The PDK used here is IHP SG13G2 with a modified .lib file: the timing, capacitance and power values were changed, while the .lef, .gds and wire RC files are unchanged. All results below are for the modified .lib, and differ from what the original PDK gives.

### src/rtl/alu_host_driver.sv
// Host-side sequencer for the byte-serial ALU: issues BEGIN, op_code and operand bytes,
// gathers result bytes on END and returns a 16-bit response guarded by a watchdog.
module alu_host_driver #(
    parameter int unsigned TIMEOUT_CYCLES = 64
) (
    input  logic        clk,
    input  logic        reset,
    input  logic        req_valid,
    output logic        req_ready,
    input  logic [1:0]  req_op,
    input  logic [15:0] req_x,
    input  logic [7:0]  req_y,
    output logic        rsp_valid,
    input  logic        rsp_ready,
    output logic [15:0] rsp_data,
    output logic        rsp_timeout,
    output logic [1:0]  op_code,
    output logic        BEGIN,
    output logic [7:0]  inbus,
    input  logic [7:0]  outbus,
    input  logic        END
);
    localparam logic [9:0] WD_LIMIT = TIMEOUT_CYCLES[9:0];

    typedef enum logic [2:0] {
        StIdle,
        StStart,
        StLoad,
        StWaitEnd,
        StCapLo,
        StResp
    } state_e;

    state_e      r_state;
    logic [1:0]  r_op;
    logic [15:0] r_x;
    logic [7:0]  r_y;
    logic [1:0]  r_cnt;
    logic [9:0]  r_wd;
    logic        r_rsp_valid;
    logic [15:0] r_rsp_data;
    logic        r_rsp_timeout;
    logic [1:0]  r_op_code;
    logic        r_begin;
    logic [7:0]  r_inbus;

    logic [1:0]  w_last_idx;
    logic [1:0]  w_byte_idx;
    logic [7:0]  w_byte;
    logic [9:0]  w_wd_next;
    logic        w_wd_expire;

    // Divide sends a 16-bit dividend, so it has one more operand byte than the others.
    assign w_last_idx  = (r_op == 2'b11) ? 2'd2 : 2'd1;
    assign w_byte_idx  = (r_state == StStart) ? 2'd0 : r_cnt + 2'd1;
    assign w_wd_next   = (r_wd == 10'h3FF) ? r_wd : r_wd + 10'd1;
    assign w_wd_expire = (w_wd_next >= WD_LIMIT);

    always_comb begin
        w_byte = 8'h00;
        if (r_op == 2'b11) begin
            unique case (w_byte_idx)
                2'd0:    w_byte = r_x[15:8];
                2'd1:    w_byte = r_x[7:0];
                default: w_byte = r_y;
            endcase
        end else begin
            w_byte = (w_byte_idx == 2'd0) ? r_x[7:0] : r_y;
        end
    end

    always_ff @(posedge clk or negedge reset) begin
        if (!reset) begin
            r_state       <= StIdle;
            r_op          <= 2'b00;
            r_x           <= 16'h0000;
            r_y           <= 8'h00;
            r_cnt         <= 2'd0;
            r_wd          <= 10'd0;
            r_rsp_valid   <= 1'b0;
            r_rsp_data    <= 16'h0000;
            r_rsp_timeout <= 1'b0;
            r_op_code     <= 2'b00;
            r_begin       <= 1'b0;
            r_inbus       <= 8'h00;
        end else begin
            unique case (r_state)
                StIdle: begin
                    if (req_valid) begin
                        r_op      <= req_op;
                        r_x       <= req_x;
                        r_y       <= req_y;
                        r_cnt     <= 2'd0;
                        r_op_code <= req_op;
                        r_begin   <= 1'b1;
                        r_state   <= StStart;
                    end
                end
                StStart: begin
                    r_begin <= 1'b0;
                    r_inbus <= w_byte;
                    r_state <= StLoad;
                end
                StLoad: begin
                    r_cnt <= r_cnt + 2'd1;
                    if (r_cnt == w_last_idx) begin
                        r_inbus <= 8'h00;
                        r_wd    <= 10'd0;
                        r_state <= StWaitEnd;
                    end else begin
                        r_inbus <= w_byte;
                    end
                end
                StWaitEnd: begin
                    // END takes priority over a watchdog expiring on the same cycle.
                    if (END) begin
                        if (r_op[1]) begin
                            r_rsp_data[15:8] <= outbus;
                            r_state          <= StCapLo;
                        end else begin
                            r_rsp_data  <= {8'h00, outbus};
                            r_rsp_valid <= 1'b1;
                            r_state     <= StResp;
                        end
                    end else if (w_wd_expire) begin
                        r_rsp_data    <= 16'h0000;
                        r_rsp_timeout <= 1'b1;
                        r_rsp_valid   <= 1'b1;
                        r_state       <= StResp;
                    end else begin
                        r_wd <= w_wd_next;
                    end
                end
                StCapLo: begin
                    r_rsp_data[7:0] <= outbus;
                    r_rsp_valid     <= 1'b1;
                    r_state         <= StResp;
                end
                StResp: begin
                    if (rsp_ready) begin
                        r_rsp_valid   <= 1'b0;
                        r_rsp_timeout <= 1'b0;
                        r_op_code     <= 2'b00;
                        r_state       <= StIdle;
                    end
                end
                default: r_state <= StIdle;
            endcase
        end
    end

    assign req_ready   = (r_state == StIdle);
    assign rsp_valid   = r_rsp_valid;
    assign rsp_data    = r_rsp_data;
    assign rsp_timeout = r_rsp_timeout;
    assign op_code     = r_op_code;
    assign BEGIN       = r_begin;
    assign inbus       = r_inbus;

endmodule
### config.mk
export PLATFORM = ihp-sg13g2
export DESIGN_NAME = alu_host_driver
export DESIGN_NICKNAME = d
export VERILOG_FILES = /design/src/rtl/alu_host_driver.sv
export SDC_FILE = /design/constraint.sdc
export NUM_CORES = 1
export LEC_CHECK = 0
export BUFFER_PORTS_ARGS = -buffer_cell sg13g2_buf_1
export CORE_AREA = 25 25 152 155
export CTS_BUF_LIST = sg13g2_buf_4
export DETAILED_ROUTE_END_ITERATION = 10
export DIE_AREA = 0 0 177 180
export GPL_TIMING_DRIVEN = 0
export HOLD_SLACK_MARGIN = 0.12
export LIB_FILES = /design/modified/sg13g2_stdcell_typ_1p20V_25C.lib
export PLACE_DENSITY = 0.58
export SLEW_MARGIN = 10
export SYNTH_ARGS = -nofsm -noshare
export SYNTH_HDL_FRONTEND = slang
export SYNTH_SLANG_ARGS = --single-unit
### constraint.sdc
create_clock -name clk -period 1.4 [get_ports clk]
set_input_delay 0.35 -clock clk [delete_from_list [all_inputs] [get_ports clk]]
set_output_delay 0.35 -clock clk [all_outputs]
set_load 0.005 [all_outputs]
### ihp-sg13g2_excerpts/config.mk
# From ihp-sg13g2/config.mk (excerpt)
# A value set with ?= is a default, which the design's own settings replace.
export DONT_USE_CELLS += \
sg13g2_lgcp_1 \
sg13g2_sighold \
sg13g2_slgcp_1 \
sg13g2_dfrbp_2
export IO_PLACER_V ?= Metal2
export IO_PLACER_H ?= Metal3
export CORE_MARGIN ?= 17.5
export PLACE_DENSITY ?= 0.65
export MIN_ROUTING_LAYER    ?= Metal2
export MAX_ROUTING_LAYER    ?= Metal5
### ihp-sg13g2_excerpts/tech.lef
# From ihp-sg13g2/lef/sg13g2_tech.lef (excerpt)
LAYER Metal2
  TYPE ROUTING ;
  DIRECTION VERTICAL ;
  PITCH 0.48 ;
  WIDTH 0.20 ;
END Metal2
LAYER Metal3
  TYPE ROUTING ;
  DIRECTION HORIZONTAL ;
  PITCH 0.42 ;
  WIDTH 0.20 ;
END Metal3
LAYER Metal4
  TYPE ROUTING ;
  DIRECTION VERTICAL ;
  PITCH 0.48 ;
  WIDTH 0.20 ;
END Metal4
LAYER Metal5
  TYPE ROUTING ;
  DIRECTION HORIZONTAL ;
  PITCH 0.42 ;
  WIDTH 0.20 ;
END Metal5
# From ihp-sg13g2/lef/sg13g2_stdcell.lef (excerpt)
SITE CoreSite
  CLASS CORE ;
  SIZE 0.48 BY 3.78 ;
END CoreSite
### ihp-sg13g2_excerpts/setRC.tcl
# From ihp-sg13g2/setRC.tcl (excerpt)
# Resistance in kohm and capacitance in pF, per um of wire. Final timing uses extracted values instead.
set_layer_rc -layer Metal2 -resistance 2.53519E-03 -capacitance 1.69121E-04
set_layer_rc -layer Metal3 -resistance 1.54329E-03 -capacitance 1.82832E-04
set_layer_rc -layer Metal4 -resistance 6.31424E-04 -capacitance 1.66454E-04
set_layer_rc -layer Metal5 -resistance 6.84051E-04 -capacitance 8.57431E-05
set_wire_rc -signal -resistance 2.07259E-03 -capacitance 1.73072E-04
set_wire_rc -clock -resistance 2.48603E-03 -capacitance 1.44812E-04
### ihp-sg13g2_excerpts/modified/cells.lib
/* modified .lib: these are not the original PDK's values */
/* An excerpt, not the whole library; the values are the modified ones that the flow read. Cells:
   for some kinds of gate, the type with the most instances after synthesis of run 1. Some cells of
   the worst setup path after synthesis of run 1 are included. Delay tables are given for some arcs
   of that path, cut to the rows and columns near its slews and loads. Where several tables fit an
   arc's edges, the slowest sets its delay; tables that set no delay on this path are left out.
   Further tables are examples, with their first few index points only. Other cells, attributes and
   tables are omitted. */
/* /design/modified/sg13g2_stdcell_typ_1p20V_25C.lib (modified) */
library (sg13g2_stdcell_typ_1p20V_25C) {
  delay_model : table_lookup;
  capacitive_load_unit (1,pf);
  leakage_power_unit : "1pW";
  time_unit : "1ns";
  voltage_unit : "1V";
  nom_voltage : 1.2;
  power_lut_template (POWER_7x7ds1) {
    variable_1 : input_transition_time;
    variable_2 : total_output_net_capacitance;
  }
  lu_table_template (TIMING_DELAY_7x7ds1) {
    variable_1 : input_net_transition;
    variable_2 : total_output_net_capacitance;
  }
  power_lut_template (passive_POWER_7x1ds1) {
    variable_1 : input_transition_time;
  }
  cell (sg13g2_a21o_1) {
    area : 12.7008;
    cell_leakage_power : 142.466;
    pin (X) {
      direction : "output";
      function : "((A1*A2)+B1)";
      timing () {
        related_pin : "A1";
        timing_sense : positive_unate;
        timing_type : combinational;
        cell_rise (TIMING_DELAY_7x7ds1) {
          index_1 ("0.0186, 0.0966");
          index_2 ("0.001, 0.0234, 0.039");
          values ( \
            "0.0896533, 0.168121, 0.216975", \
            "0.129474, 0.208079, 0.256911" \
          );
        }
      }
    }
    pin (A1) {
      direction : "input";
      capacitance : 0.00211971;
    }
    pin (A2) {
      direction : "input";
      capacitance : 0.00218973;
    }
    pin (B1) {
      direction : "input";
      capacitance : 0.00205267;
    }
  }
  cell (sg13g2_and2_1) {
    area : 9.072;
    cell_leakage_power : 107.336;
    pin (X) {
      direction : "output";
      function : "(A*B)";
      timing () {
        related_pin : "A";
        timing_sense : positive_unate;
        timing_type : combinational;
        cell_rise (TIMING_DELAY_7x7ds1) {
          index_1 ("0.0186, 0.0966, 0.174");
          index_2 ("0.001, 0.0234, 0.039");
          values ( \
            "0.0861867, 0.175607, 0.232421", \
            "0.128033, 0.218719, 0.275434", \
            "0.155494, 0.247254, 0.304262" \
          );
        }
      }
    }
    pin (A) {
      direction : "input";
      capacitance : 0.00188149;
    }
    pin (B) {
      direction : "input";
      capacitance : 0.00187673;
    }
  }
  cell (sg13g2_buf_2) {
    area : 9.072;
    cell_leakage_power : 105.296;
    pin (X) {
      direction : "output";
      function : "A";
      timing () {
        related_pin : "A";
        timing_sense : positive_unate;
        timing_type : combinational;
        cell_rise (TIMING_DELAY_7x7ds1) {
          index_1 ("0.0966, 0.174");
          index_2 ("0.001, 0.0468, 0.078");
          values ( \
            "0.131847, 0.232259, 0.2939", \
            "0.166004, 0.268505, 0.33024" \
          );
        }
      }
    }
    pin (A) {
      direction : "input";
      capacitance : 0.00240972;
    }
  }
  cell (sg13g2_buf_4) {
    area : 14.5152;
    pin (X) {
      direction : "output";
      function : "A";
      timing () {
        related_pin : "A";
        timing_sense : positive_unate;
        timing_type : combinational;
        cell_rise (TIMING_DELAY_7x7ds1) {
          index_1 ("0.0186, 0.0966, 0.174, 0.3294");
          index_2 ("0.001, 0.0936, 0.156");
          values ( \
            "0.0999164, 0.206526, 0.268597", \
            "0.158712, 0.266989, 0.328737", \
            "0.200317, 0.312081, 0.373591", \
            "0.262283, 0.381612, 0.441565" \
          );
        }
      }
    }
    pin (A) {
      direction : "input";
      capacitance : 0.00340598;
    }
  }
  cell (sg13g2_dfrbpq_1) {
    area : 48.9888;
    cell_leakage_power : 311.415;
    pin (Q) {
      direction : "output";
      function : "IQ";
      timing () {
        related_pin : "CLK";
        timing_sense : non_unate;
        timing_type : rising_edge;
        cell_rise (TIMING_DELAY_7x7ds1) {
          index_1 ("0.0186, 0.0966, 0.174");
          index_2 ("0.001, 0.0234, 0.039");
          values ( \
            "0.128176, 0.181676, 0.217195", \
            "0.158984, 0.212956, 0.24857", \
            "0.180033, 0.233905, 0.26951" \
          );
        }
      }
    }
    pin (CLK) {
      direction : "input";
      capacitance : 0.00202187;
      internal_power () {
        rise_power (passive_POWER_7x1ds1) {
          index_1 ("0.0186, 0.0966, 0.174");
          values ( \
            "0.0160179, 0.0154577, 0.015496" \
          );
        }
      }
    }
    pin (D) {
      direction : "input";
      capacitance : 0.00103632;
    }
    pin (RESET_B) {
      direction : "input";
      capacitance : 0.00371326;
    }
    ff (IQ,IQN) {
      clear : "RESET_B'";
      clocked_on : "CLK";
      next_state : "D";
    }
  }
  cell (sg13g2_inv_1) {
    area : 5.4432;
    cell_leakage_power : 68.6735;
    pin (Y) {
      direction : "output";
      function : "!(A)";
      timing () {
        related_pin : "A";
        timing_sense : negative_unate;
        timing_type : combinational;
        cell_fall (TIMING_DELAY_7x7ds1) {
          index_1 ("0.0186, 0.0966");
          index_2 ("0.001, 0.0234, 0.039");
          values ( \
            "0.0260478, 0.0945141, 0.139656", \
            "0.0519863, 0.154384, 0.203681" \
          );
        }
      }
    }
    pin (A) {
      direction : "input";
      capacitance : 0.00252336;
    }
  }
  cell (sg13g2_mux2_1) {
    area : 18.144;
    cell_leakage_power : 133.023;
    pin (X) {
      direction : "output";
      function : "(!S*A0)+(S*A1)";
      timing () {
        related_pin : "S";
        timing_sense : negative_unate;
        timing_type : combinational;
        when : "(A0 * !A1)";
        cell_fall (TIMING_DELAY_7x7ds1) {
          index_1 ("0.0186, 0.0966, 0.174");
          index_2 ("0.001, 0.0234, 0.039");
          values ( \
            "0.135835, 0.20059, 0.235995", \
            "0.168552, 0.233237, 0.268761", \
            "0.189401, 0.25397, 0.28964" \
          );
        }
      }
      internal_power () {
        related_pin : "S";
        rise_power (POWER_7x7ds1) {
          index_1 ("0.0186, 0.0966");
          index_2 ("0.001, 0.0234, 0.039");
          values ( \
            "0.00762449, 0.00794419, 0.00796729", \
            "0.00754776, 0.00785125, 0.00790031" \
          );
        }
      }
    }
    pin (A0) {
      direction : "input";
      capacitance : 0.00266933;
    }
    pin (A1) {
      direction : "input";
      capacitance : 0.00276923;
    }
    pin (S) {
      direction : "input";
      capacitance : 0.0048483;
    }
  }
  cell (sg13g2_nand2_1) {
    area : 7.2576;
    cell_leakage_power : 80.4331;
    pin (Y) {
      direction : "output";
      function : "!(A*B)";
      timing () {
        related_pin : "A";
        timing_sense : negative_unate;
        timing_type : combinational;
        cell_rise (TIMING_DELAY_7x7ds1) {
          index_1 ("0.0186, 0.0966, 0.174");
          index_2 ("0.001, 0.0234, 0.039");
          values ( \
            "0.0263529, 0.100758, 0.150911", \
            "0.0506985, 0.150235, 0.202178", \
            "0.062848, 0.189437, 0.247583" \
          );
        }
      }
    }
    pin (A) {
      direction : "input";
      capacitance : 0.00256848;
    }
    pin (B) {
      direction : "input";
      capacitance : 0.00265053;
    }
  }
  cell (sg13g2_nor2_1) {
    area : 7.2576;
    cell_leakage_power : 64.6803;
    pin (Y) {
      direction : "output";
      function : "!(A+B)";
    }
    pin (A) {
      direction : "input";
      capacitance : 0.00231092;
    }
    pin (B) {
      direction : "input";
      capacitance : 0.00221849;
    }
  }
  cell (sg13g2_nor4_2) {
    area : 21.7728;
    pin (Y) {
      direction : "output";
      function : "!(A+B+C+D)";
      timing () {
        related_pin : "D";
        timing_sense : negative_unate;
        timing_type : combinational;
        cell_rise (TIMING_DELAY_7x7ds1) {
          index_1 ("0.0186, 0.0966");
          index_2 ("0.001, 0.0468");
          values ( \
            "0.0909082, 0.496274", \
            "0.126344, 0.533675" \
          );
        }
      }
    }
    pin (A) {
      direction : "input";
      capacitance : 0.00437675;
    }
    pin (B) {
      direction : "input";
      capacitance : 0.00434504;
    }
    pin (C) {
      direction : "input";
      capacitance : 0.00431077;
    }
    pin (D) {
      direction : "input";
      capacitance : 0.00420582;
    }
  }
  cell (sg13g2_o21ai_1) {
    area : 9.072;
    cell_leakage_power : 67.1192;
    pin (Y) {
      direction : "output";
      function : "!((A1+A2)*B1)";
      timing () {
        related_pin : "A1";
        timing_sense : negative_unate;
        timing_type : combinational;
        cell_rise (TIMING_DELAY_7x7ds1) {
          index_1 ("0.0186, 0.0966, 0.174");
          index_2 ("0.001, 0.0234");
          values ( \
            "0.0768677, 0.257171", \
            "0.109651, 0.294437", \
            "0.130967, 0.32633" \
          );
        }
      }
      internal_power () {
        related_pin : "B1";
        rise_power (POWER_7x7ds1) {
          index_1 ("0.0186, 0.0966");
          index_2 ("0.001, 0.0234, 0.039");
          values ( \
            "0.00186423, 0.00242956, 0.00242117", \
            "0.00169541, 0.00216974, 0.00221264" \
          );
        }
      }
    }
    pin (A1) {
      direction : "input";
      capacitance : 0.00310183;
    }
    pin (A2) {
      direction : "input";
      capacitance : 0.00307335;
    }
    pin (B1) {
      direction : "input";
      capacitance : 0.00295286;
    }
  }
  cell (sg13g2_or2_1) {
    area : 9.072;
    cell_leakage_power : 67.788;
    pin (X) {
      direction : "output";
      function : "(A+B)";
      timing () {
        related_pin : "A";
        timing_sense : positive_unate;
        timing_type : combinational;
        cell_rise (TIMING_DELAY_7x7ds1) {
          index_1 ("0.0186, 0.0966");
          index_2 ("0.001, 0.0234, 0.039");
          values ( \
            "0.0648217, 0.140692, 0.19064", \
            "0.10756, 0.184032, 0.234041" \
          );
        }
      }
    }
    pin (A) {
      direction : "input";
      capacitance : 0.00222187;
    }
    pin (B) {
      direction : "input";
      capacitance : 0.00206741;
    }
  }
  cell (sg13g2_xor2_1) {
    area : 14.5152;
    cell_leakage_power : 129.372;
    pin (X) {
      direction : "output";
      function : "(A^B)";
      timing () {
        related_pin : "A";
        timing_sense : non_unate;
        timing_type : combinational;
        cell_rise (TIMING_DELAY_7x7ds1) {
          index_1 ("0.0186, 0.0966");
          index_2 ("0.001, 0.0234");
          values ( \
            "0.0745823, 0.242147", \
            "0.110921, 0.284184" \
          );
        }
      }
    }
    pin (A) {
      direction : "input";
      capacitance : 0.00603253;
    }
    pin (B) {
      direction : "input";
      capacitance : 0.00539239;
    }
  }
}
(results with the modified .lib)
# The excerpt's cells in the synthesized netlist of run 1
[synth_cells_by_type] lib_cell="dfrbpq_1" n=70 area_um2=3429.2
[synth_cells_by_type] lib_cell="o21ai_1" n=44 area_um2=399.2
[synth_cells_by_type] lib_cell="mux2_1" n=36 area_um2=653.2
[synth_cells_by_type] lib_cell="nand2_1" n=29 area_um2=210.5
[synth_cells_by_type] lib_cell="inv_1" n=24 area_um2=130.6
[synth_cells_by_type] lib_cell="a21o_1" n=18 area_um2=228.6
[synth_cells_by_type] lib_cell="and2_1" n=18 area_um2=163.3
[synth_cells_by_type] lib_cell="nor2_1" n=12 area_um2=87.1
[synth_cells_by_type] lib_cell="or2_1" n=6 area_um2=54.4
[synth_cells_by_type] lib_cell="buf_2" n=5 area_um2=45.4
[synth_cells_by_type] lib_cell="buf_4" n=3 area_um2=43.5
[synth_cells_by_type] lib_cell="nor4_2" n=2 area_um2=43.5
[synth_cells_by_type] lib_cell="xor2_1" n=1 area_um2=14.5
[synth_cells_by_type] lib_cell="types not in the excerpt (16)" n=55 area_um2=602.1
[synth_cells_by_type] lib_cell="all cells" n=323 area_um2=6105.2

# Slew, load and delay along the worst setup path after synthesis of run 1
# OpenSTA, ideal clock, no wires.
[synth_path_start] kind="input port to flip-flop" port_arrival_ns=0.3500
[synth_arcs] lib_cell="inv_1" pins="A -> Y" edges="rise -> fall" in_slew_ns=0.0000 fanout=1 output_load_pF=0.0041 arc_delay_ns=0.0281
[synth_arcs] lib_cell="nor4_2" pins="D -> Y" edges="fall -> rise" in_slew_ns=0.0206 fanout=2 output_load_pF=0.0046 arc_delay_ns=0.1233
[synth_arcs] lib_cell="buf_2" pins="A -> X" edges="rise -> rise" in_slew_ns=0.1492 fanout=10 output_load_pF=0.0401 arc_delay_ns=0.2420
[synth_arcs] lib_cell="buf_4" pins="A -> X" edges="rise -> rise" in_slew_ns=0.1311 fanout=10 output_load_pF=0.0489 arc_delay_ns=0.2341
[synth_arcs] lib_cell="mux2_1" pins="S -> X" edges="rise -> fall" in_slew_ns=0.0957 fanout=1 output_load_pF=0.0010 arc_delay_ns=0.1683
[synth_path_end] arrival_time_ns=1.1459 required_ns=1.3008 setup_slack_ns=0.1548

(results with the modified .lib)
==> impl_results.md, run 1 <==
- Die span in y: 180 um
- Post-synth top area share: 56.2%
- Vias in the first global route: 2,945
- DP Area: 6770 um^2
- Initial antenna violation count: 0
- Final Skew: 0.00798 ns
- Final cycle utilization of the critical path: 106%
- Leak: ~350 nW
- Grt ovf: 0
- Tot GR Track Use: 5.70%
- Cells after Synth: 323
- Initial DRC Count: 229
- Io pins: 69
- H-tree levels: 4
- Max FO, Critical Path: 4
- Most frequent cells after synthesis: 70 x dfrbpq_1, 44 x o21ai_1, 36 x mux2_1
- Slew Limit Fails: 0
- Final WS setup: -0.0794 ns
- Critical path's largest stage delay: 0.18 ns
- Worst-margin pin slew: approximately 0.29 ns
- # DRC: 0
- CTS tree: built
- Period minus WS final: 1.48 ns
- Status: finished with violations
- Die area: between 30,000 and 40,000 um^2
- Pwr Density: between 1000 and 1500 nW/um^2
- Final hold vios: 0
- Synth area leader: dfrbpq_1
- Top_reg_cell synth: dfrbpq_1
- Synthesis-to-finish area growth: 31.8%
- Post-route ant nets: 0
- Core box area: about 16,000 um^2
- Fmax: 676 MHz
- Compound-Gate Fraction of Synth Area: 14.9%
- Routed Metal3 length: 6.11 mm
- Routed wire length: around 14 mm
- WHS Path Cells: 3
- Hold Crit Class: in -> reg
- Synth Cell Area: 6110 um^2
- Largest net degree at the start of global routing: 17
- Most frequent cell after synthesis: dfrbpq_1
- Final TNS setup: -0.0794 ns
- WP buf/inv: 3
- Worst hold slack: 0.155 ns
- Row cnt: 34
- # setup viols final: 1
- N_diodes: 0
- Max VDD drop: approximately 11,000 uV
- Clock Tree Buf Depth: 2
- Pre-Repair DR Iteration Count: 4
- Failing checks: fanout limit, setup timing
- Register bit count reported by yosys: 70
- # clock sinks: 70
- Top delay family on crit path: buffers and inverters
- RePlAce Congestion: about 0.52
- Nets: between 500 and 600
- Ratio of cells with drive above 1 in the final layout: 14.3%
- Final core occ: 49.6%
- Max-fanout violation count: 1
- Clock insertion delay at the later pin of the skew report: around 0.42 ns
- CP max stage cell: dfrbpq_2
- Synth top area cells: dfrbpq_1 56%, mux2_1 11%, o21ai_1 6.5%
- Largest family of logic cells by synthesized area: compound AO/OA/AOI/OAI gates
- Xor and xnor area share after synthesis: 0.238%
- Crit start category: flop
- Final std cell area, no fill: 8050 um^2
- RSZ-0062 raised after global routing: true
- Max cap viols: 0
- First-pass GRT wire length: 20.3 mm
- WL Metal4: 230 um
- Chip width: between 150 and 200 um
- Post-synthesis sequential area ratio: 56.2%
- Slew margin rel.: between 80 and 90%
- Required time worst endpoint: 1.05 ns
- Proportion of synthesized area in mux cells: 10.7%
- Kind of critical path: reg -> out
- Mean area per synthesized cell: 18.9 um^2
- Well Taps: 0
- Initial Util: 37.6%
- Clk slew on worst S/H paths: roughly 0.060 ns
- R2r worst-path depth: 8
- Via/cell ratio: 5.80
- Post-DR wirelength/cell: roughly 28 um
- Inst Count DP: 415
- Levels on crit path: 4
- Yosys warnings: 1
- Worst path arrival time: 1.13 ns
- Clock root cell: buf_4
- Post-route insts no fill: roughly 490
- Port bufs: 68
- CP Capture Type: output pin
- Critical Path, Cell by Cell: buf_8, buf_16, nor3_2, buf_2
- Metal2 WL: 7.29 mm
- CTS buffer count: 17
- Vias: 2,837
- Simple-gate share of the synthesized area: a little over an eighth
- Distinct cells, synth: 29
- Final HPWL from detailed placement: around 9.8 mm
- Mapped Nets: between 300 and 400
-- logic make-up (layout without fill, tap and decap cells) --
kind of cell,after synthesis,after routing
AND/OR/NAND/NOR,90,90
AO/OA/AOI/OAI,88,88
flip-flops,70,70
buffers and inverters,38,204
multiplexers,36,36
XOR/XNOR,1,1
-- sequential cells by signal (all words and copies together), names as in the netlist --
signal / flops
r_x: 16
rsp_data: 16
r_wd: 10
inbus: 8
r_y: 8
r_state: 3
op_code: 2
r_cnt: 2
r_op: 2
BEGIN: 1
rsp_timeout: 1
rsp_valid: 1
-- placed cells by master, fill, tap and decap left out, types with 7 or more instances in the layout --
cell type,count
dfrbpq_1,61
inv_1,34
dlygate4sd3_1,25
and2_1,16
buf_2,11
buf_8,9
buf_4,19
o21ai_1,44
nand2_1,28
dfrbpq_2,9
nor2_1,8
a21oi_1,12
a21o_1,17
buf_1,100
mux2_1,36
a22oi_1,7
-- per-layer routing --
layer	track usage, %	vias to the layer above	share of wire (%)
Metal2	13.9	1281	53
Metal4	0	0	1.7
Metal3	9.32	60	45
Metal5	0	-	0
Metal1	-	1496	-
-- worst reg2reg max path, stage delays in order (launching register included) --
cell and delay [ns]:
dfrbpq_2 0.17, nor4_2 0.25, o21ai_1 0.12, buf_2 0.15, buf_1 0.10, o21ai_1 0.09, and2_2 0.18, buf_8 0.12
a21o_1 0.11
-- cell type report --
cell class,count,area (um^2)
clock inverters,10,54.4
inverters,24,131
clock buffers,17,247
flip-flops and latches,70,3450
plain buffers,8,165
multi-input cells,215,2420
fillers,928,8180
repair buffers,145,1580
-- where the power goes --
group	internal [mW]	total, mW	switching (mW)
clock	0.471	0.907	0.435
sequential	5.68	6.03	0.351
combinational	1.62	2.85	1.23
total	7.77	9.79	2.02
-- metrics by stage --
stage                     power (mW)  setup WS [ns]
final                           9.79        -0.0794
after global routing            10.3         -0.177
after CTS                       9.72         -0.210
after detailed placement        8.37         -0.886
after global placement          8.25          -1.06
after floorplan                 7.50          0.155
-- repair_timing --
item	4_1_cts	5_1_grt
gates resized for setup	46	27
setup buffers	15	16
hold buffers	14	11
hold endpoints to repair	14	11
pin swaps	11	19
setup endpoints to repair	64	60
-- path summary, 6_finish.rpt --
check	slack, ns	startpoint	endpoint
max	-0.08	r_state[1]$_DFFE_PN0P_	req_ready
min	0.15	outbus[0]	rsp_data[8]$_DFFE_PN0P_
max reg2reg	0.02	r_wd[7]$_DFFE_PN0P_	rsp_data[3]$_DFFE_PN0P_
min reg2reg	0.26	rsp_data[8]$_DFFE_PN0P_	rsp_data[8]$_DFFE_PN0P_
max in group asynchronous	0.33	reset	inbus[7]$_DFFE_PN0P_
min in group asynchronous	0.37	reset	r_y[7]$_DFFE_PN0P_
Note: power is estimated with default switching activity, not from simulation.
==> run 2, diff against run 1 <==
ABC_AREA = 1   (was not set)
(results with the modified .lib)
==> impl_results.md, run 2 <==
- Slew margin rel.: 88.0% (-0.63 points)
- Proportion of synthesized area in mux cells: 5.34% (-5.4 points)
- Tot Pwr: 10.1 mW (+2.9%)
- Status: finished with violations
- RePlAce Congestion: 0.512 (-1.7%)
- Compound-Gate Fraction of Synth Area: 9.35% (-5.5 points)
- Failing checks: fanout limit, setup timing
- Clock root cell: buf_4
- Largest family of logic cells by synthesized area: simple AND/OR/NAND/NOR gates
- Worst-margin pin slew: 0.301 ns (+0.0157 ns)
- Max FO, Critical Path: 5 (+1)
- Max VDD drop: 14,200 uV (+29%)
- Register bit count reported by yosys: 70 (unchanged)
- Final HPWL from detailed placement: 10.1 mm (+3.2%)
- Clock insertion delay at the later pin of the skew report: 0.42 ns (about the same)
- Mapped Nets: 421 (+16%)
- Pwr Density: 1170 nW/um^2 (-3.6%)
- Worst path arrival time: 1.13 ns (about the same)
- # clock sinks: 70 (unchanged)
- Yosys warnings: 1 (unchanged)
- Clk slew on worst S/H paths: 0.06 ns (about the same)
- Port bufs: 68 (unchanged)
- Initial antenna violation count: 0 (unchanged)
- Synth top area cells: dfrbpq_1 56%, nand2_1 11%, o21ai_1 5.8%
- Required time worst endpoint: 1.05 ns (about the same)
- Final hold vios: 0 (unchanged)
- N_diodes: 0 (unchanged)
- CP most frequent cell: nor2_2
- First-pass GRT wire length: 21.0 mm (+3.3%)
- Xor and xnor area share after synthesis: 0.475% (+0.24 points)
- Leak: 336 nW (-3.5%)
- Inst Count DP: 472 (+14%)
- Metal2 Use GR: 14.4% (+0.47 points)
- Grt ovf: 0 (unchanged)
- Top_reg_cell synth: dfrbpq_1
- CP max stage cell: dfrbpq_2
- H-tree levels: 4 (unchanged)
- Kind of critical path: reg -> out
- Final Skew: 0.0136 ns (+0.00561 ns)
- Synthesis-to-finish area growth: 40.5%
- Distinct cells, synth: 27 (-6.9%)
- Final TNS setup: -0.695 ns (-0.615 ns)
- Most common cell after layout, fill and taps aside: buf_1
- Setup slack at placement: -0.464 ns (+0.421 ns)
- Final std cell area, no fill: 8590 um^2 (+6.7%)
- Pre-Repair DR Iteration Count: 4 (unchanged)
- Chip width: 177 um (unchanged)
- Commonest non-fill, non-tap cells in the layout: 114 x buf_1, 64 x dfrbpq_1, 56 x nand2_1
- Top delay family on crit path: buffers and inverters
- Core box area: 16,200 um^2 (unchanged)
- Most frequent cells after synthesis: 91 x nand2_1, 70 x dfrbpq_1, 48 x inv_1
- Cells after Synth: 382 (+18%)
- Slew Limit Fails: 0 (unchanged)
- # DRC: 0 (unchanged)
- Simple-gate share of the synthesized area: 22.6% (+9.5 points)
- Crit start category: flop
- Synth Cell Area: 6110 um^2 (about the same)
- GRT Max-Usage Layer: Metal2
- Post-synthesis sequential area ratio: 56.1% (about the same)
- Period minus WS final: 1.48 ns (-0.00184 ns)
- Initial Util: 37.7% (about the same)
- Well Taps: 0 (unchanged)
- Via/cell ratio: 5.50 (-5.2%)
- Nets: 608 (+17%)
- Fillers: 898 (-3.2%)
- Final WS setup: -0.0775 ns (+0.00184 ns)
- Metal4 usage in global routing: 0.233% (+0.23 points)
- Post-DR wirelength/cell: 24.2 um (-13%)
- RSZ-0062 raised after global routing: true
- Clock Tree Buf Depth: 2 (unchanged)
- Ratio of cells with drive above 1 in the final layout: 22.5% (+8.2 points)
- Mean area per synthesized cell: 16.0 um^2 (-15%)
- Die area: 31,900 um^2 (unchanged)
- WP buf/inv: 3 (unchanged)
- Max-fanout violation count: 1 (unchanged)
- Routed wire length: 14.0 mm (+2.7%)
- Post-route insts no fill: 577 (+18%)
- Vias in the first global route: 3,212 (+9.1%)
- Fmax: 677 MHz (+0.12%)
- Synth area leader: dfrbpq_1
- Max cap viols: 0 (unchanged)
- Hold Crit Class: in -> reg
- Critical Path, Cell by Cell: nor2_2, buf_1, inv_2, nor2_2, buf_2
- Post-synth top area share: 56.1% (about the same)
- Critical path's largest stage delay: 0.18 ns (about the same)
- DP Area: 6760 um^2 (-0.13%)
- Largest net degree at the start of global routing: 17 (unchanged)
- CP Capture Type: output pin
- Reg2reg setup slack: -0.07 ns (-0.09 ns)
- Post-route ant nets: 0 (unchanged)
- Final cycle utilization of the critical path: 106% (-0.13 points)
- Row cnt: 34 (unchanged)
- Io pins: 69 (unchanged)
- Initial DRC Count: 213 (-7.0%)
- # setup viols final: 21 (+20)
- Die span in y: 180 um (unchanged)
- CTS tree: built
- Most frequent cell after synthesis: nand2_1
- Worst hold slack: 0.158 ns (+0.00373 ns)
- CTS buffer count: 17 (unchanged)
- Tot GR Track Use: 5.81% (+0.11 points)
- Metal3 Use GR: 9.14% (-0.17 points)
- Final core occ: 52.9% (+3.3 points)
- Vias: 3,175 (+12%)
[run 2: cell count changes after synthesis, moves of 7 or more]
cell | before | now
nor2_1 | 12 | 26
inv_1 | 24 | 48
nand2_1 | 29 | 91
mux2_1 | 36 | 18
a21oi_1 | 13 | 21
a22oi_1 | 7 | 0
and2_1 | 18 | 5
nand3_1 | 3 | 19
nand4_1 | 2 | 11
a21o_1 | 18 | 1
[run 2: repair_timing]
item,CTS,global route
pin swaps,8,24
resized for setup,30,92
endpoints found under the hold margin,10,20
endpoints found under the setup margin,63,58
hold buffers,10,20
cloned,0,0
setup buffers,24,30
[run 2: worst register-to-register path, stage delays in order, from the launching register on]
cell	delay (ns)
dfrbpq_2	0.18
nor2_2	0.10
buf_1	0.12
inv_2	0.05
nor2_2	0.11
buf_1	0.15
nand2_2	0.13
buf_2	0.17
buf_8	0.13
buf_16	0.12
mux2_1	0.13
[run 2: power breakdown]
group | switching (mW) | internal, mW | total [mW]
logic | 1.52 | 1.73 | 3.26
registers | 0.296 | 5.63 | 5.93
clock network | 0.416 | 0.471 | 0.887
[run 2: logic make-up (layout without fill, tap and decap cells)]
kind of cell	count (synthesis)	after routing
AND/OR/NAND/NOR	170	170
buffers and inverters	60	255
XOR/XNOR	2	2
flip-flops	70	70
multiplexers	18	18
AO/OA/AOI/OAI	62	62
[run 2: final cells by class]
class | count | area [um^2] | area share, %
buffer | 8 | 145 | 1.69
clock buffer | 17 | 247 | 2.87
clock inverter | 10 | 54.4 | 0.634
inverter | 50 | 290 | 3.38
multi-input combinational | 252 | 2530 | 29.5
sequential | 70 | 3440 | 40.1
timing repair buffer | 170 | 1880 | 21.9
[run 2: worst paths after layout]
| kind | startpoint | cells after the start | endpoint |
|---|---|---|---|
| worst max-delay path | r_state[2]$_DFFE_PN0P_ | 5 | req_ready |
| worst min-delay path | outbus[0] | 3 | rsp_data[8]$_DFFE_PN0P_ |
| worst max register to register | r_state[2]$_DFFE_PN0P_ | 10 | r_x[8]$_DFFE_PN0P_ |
| worst min register to register | r_wd[6]$_DFFE_PN0P_ | 1 | r_wd[6]$_DFFE_PN0P_ |
| max in group asynchronous | reset | 5 | r_x[7]$_DFFE_PN0P_ |
| min in group asynchronous | reset | 3 | rsp_data[8]$_DFFE_PN0P_ |
[run 2: routing by layer]
layer | routed length [um] | vias up
Metal5 | 0 | -
Metal4 | 183 | 0
Metal2 | 7900 | 1436
Metal3 | 5900 | 55
Metal1 | - | 1684
==> run 3, diff against run 2 <==
clock period = 1.75 ns   (was 1.4 ns; I/O delays follow)
(results with the modified .lib)
==> impl_results.md, run 3 (synthesis results as in run 2) <==
- Routed wire length: 12.8 mm (-8.7%)
- Levels on crit path: 4 (-1)
- WP buf/inv: 2 (-1)
- Slew Limit Fails: 0 (unchanged)
- Required time worst endpoint: 1.31 ns (+0.26 ns)
- Chip width: 177 um (unchanged)
- Clock Tree Buf Depth: 2 (unchanged)
- Critical Path, Cell by Cell: nor2_2, inv_1, nor2_2, buf_1
- RePlAce Congestion: 0.512 (unchanged)
- Final core occ: 43.9% (-9.0 points)
- Pre-Repair DR Iteration Count: 5 (+1)
- Final HPWL from detailed placement: 10.1 mm (unchanged)
- Most common cell after layout, fill and taps aside: buf_1
- Critical path's largest stage delay: 0.19 ns (about the same)
- CP Capture Type: output pin
- Max FO, Critical Path: 6 (+1)
- Max VDD drop: 13,100 uV (-7.5%)
- Fmax: 624 MHz
- Port bufs: 68 (unchanged)
- Final hold vios: 0 (unchanged)
- H-tree levels: 4 (unchanged)
- WL Metal4: 312 um (+70%)
- Largest net degree at the start of global routing: 17 (unchanged)
- Clock power share: 9.7% (+0.9 points)
- # setup viols final: 0 (-100%)
- Final cycle utilization of the critical path: approximately 92%
- Seq. cell area: 3430 um^2 (-0.32%)
- Well Taps: 0 (unchanged)
- # clock sinks: 70 (unchanged)
- CTS tree: built
- Post-DR wirelength/cell: 25.4 um (+4.6%)
- Max cap viols: 0 (unchanged)
- Row cnt: 34 (unchanged)
- Leak: 370 nW (+10%)
- Int Pwr: 5.69 mW (-27%)
- Worst-margin pin slew: 0.356 ns (+0.0552 ns)
- Vias in the first global route: 3,083 (-4.0%)
- Psw: 1.56 mW (-30%)
- Clk slew on worst S/H paths: 0.06 ns (about the same)
- Fillers: 1,000 (+11%)
- Clock insertion delay at the later pin of the skew report: 0.42 ns (about the same)
- Routed Metal3 length: 5.62 mm (-4.8%)
- Crit start category: flop
- Multi-input logic area: 2310 um^2 (-8.6%)
- Sw frac: 21.5% (-0.66 points)
- Commonest non-fill, non-tap cells in the layout: 92 x buf_1, 91 x nand2_1, 70 x dfrbpq_1
- Grt ovf: 0 (unchanged)
- Metal2 WL: 6.85 mm (-13%)
- Initial Util: 37.7% (unchanged)
- CTS buffer count: 17 (unchanged)
- Tot GR Track Use: 5.65% (-0.15 points)
- Via/cell ratio: 5.68 (+3.2%)
- # DRC: 0 (unchanged)
- Slew margin rel.: 85.8% (-2.2 points)
- Comb power frac: 25.2% (-7.1 points)
- Hold Crit Class: in -> reg
- Final Skew: 0.0135 ns (-0.000140 ns)
- Nets: 535 (-12%)
- Core box area: 16,200 um^2 (unchanged)
- Period minus WS final: 1.60 ns
- Tot Pwr: 7.25 mW (-28%)
- Initial DRC Count: 178 (-16%)
- Die area: 31,900 um^2 (unchanged)
- Status: finished with violations
- Worst path arrival time: 1.16 ns (+0.03 ns)
- Flop pwr share: 65.1% (+6.2 points)
- First-pass GRT wire length: 20.3 mm (-3.2%)
- Vias: 2,863 (-9.8%)
- CP max stage cell: dfrbpq_1
- N_diodes: 0 (unchanged)
- Ratio of cells with drive above 1 in the final layout: 8.93% (-14 points)
- Die span in y: 180 um (unchanged)
- Final TNS setup: 0 ns (+0.695 ns)
- Initial antenna violation count: 0 (unchanged)
- Failing checks: fanout limit
- R2r worst-path depth: 11 (+1)
- Clock root cell: buf_4
- Max-fanout violation count: 1 (unchanged)
- Top delay family on crit path: simple AND/OR/NAND/NOR gates
- RSZ-0062 raised after global routing: true
- Pwr Density: 1020 nW/um^2 (-13%)
- CP most frequent cell: nor2_2
- Io pins: 69 (unchanged)
- Synthesis-to-finish area growth: 16.7%
- Kind of critical path: reg -> out
- Post-route ant nets: 0 (unchanged)
- WHS Path Cells: 2 (-1)
-- run 3: cell types whose count changed in the layout (fill, tap and decap cells not counted), sizes merged --
cell	delta
dlygate4sd3	-30
buf	-43
-- run 3: power by group through the flow --
stage / Sequential, mW / Clock [mW] / Combinational (mW)
final: 4.72 / 0.704 / 1.83
after global routing: 4.78 / 0.806 / 2.10
after CTS: 4.73 / 0.732 / 1.81
after detailed placement: 4.78 / 0 / 1.80
after global placement: 4.79 / 0 / 1.69
after floorplan: 4.73 / 0 / 1.15
-- run 3: path summary, 6_finish.rpt --
kind                                        startpoint                      end  slack [ns]
worst max-delay path            r_state[2]$_DFFE_PN0P_                req_ready        0.15
worst min-delay path                          req_x[9]       r_x[9]$_DFFE_PN0P_        0.23
worst max register to register  r_state[1]$_DFFE_PN0P_     inbus[4]$_DFFE_PN0P_        0.17
worst min register to register     r_wd[6]$_DFFE_PN0P_      r_wd[6]$_DFFE_PN0P_        0.26
max in group asynchronous                        reset     inbus[7]$_DFFE_PN0P_        0.26
min in group asynchronous                        reset  rsp_data[8]$_DFFE_PN0P_        0.65
-- run 3: metrics by stage --
step	setup slack, ns	cells	hold WS [ns]	area [um^2]
after CTS	0.00683	499	0.199	7070
after global routing	-0.00480	504	0.170	7130
after global placement	-0.791	450	0.247	6600
final	0.148	504	0.227	7130
after detailed placement	-0.202	472	0.249	6760
after floorplan	0.523	382	0.233	6110
-- run 3: timing repair --
item / 4_1_cts / 5_1_grt
resized for setup: 0 / 9
hold buffers: 0 / 0
setup buffers: 0 / 5
endpoints found under the setup margin: 0 / 35
-- run 3: area by class of cell --
| class | instances | area share, % |
|---|---|---|
| Buffer | 10 | 1.30 |
| Clock buffer | 17 | 3.46 |
| Clock inverter | 10 | 0.763 |
| Inverter | 50 | 3.92 |
| Multi-Input combinational cell | 252 | 32.4 |
| Sequential cell | 70 | 48.1 |
| Timing Repair Buffer | 95 | 10.0 |
-- run 3: per-layer routing --
layer   global-route usage [%]  share of wire (%)  vias to the layer above
Metal5                       0                  0                        -
Metal4                   0.233                2.4                        0
Metal3                    8.99                 44                       60
Metal2                    13.9                 54                     1271
Metal1                       -                  -                     1532
-- run 3: worst register-to-register path: stages, from the launching register on --
cell and delay, ns:
dfrbpq_1 0.19, inv_4 0.06, nand3b_1 0.09, buf_2 0.16, o21ai_1 0.06, buf_2 0.18
buf_2 0.18, buf_4 0.19, a21oi_1 0.08, o21ai_1 0.06, nand3_1 0.14, o21ai_1 0.08
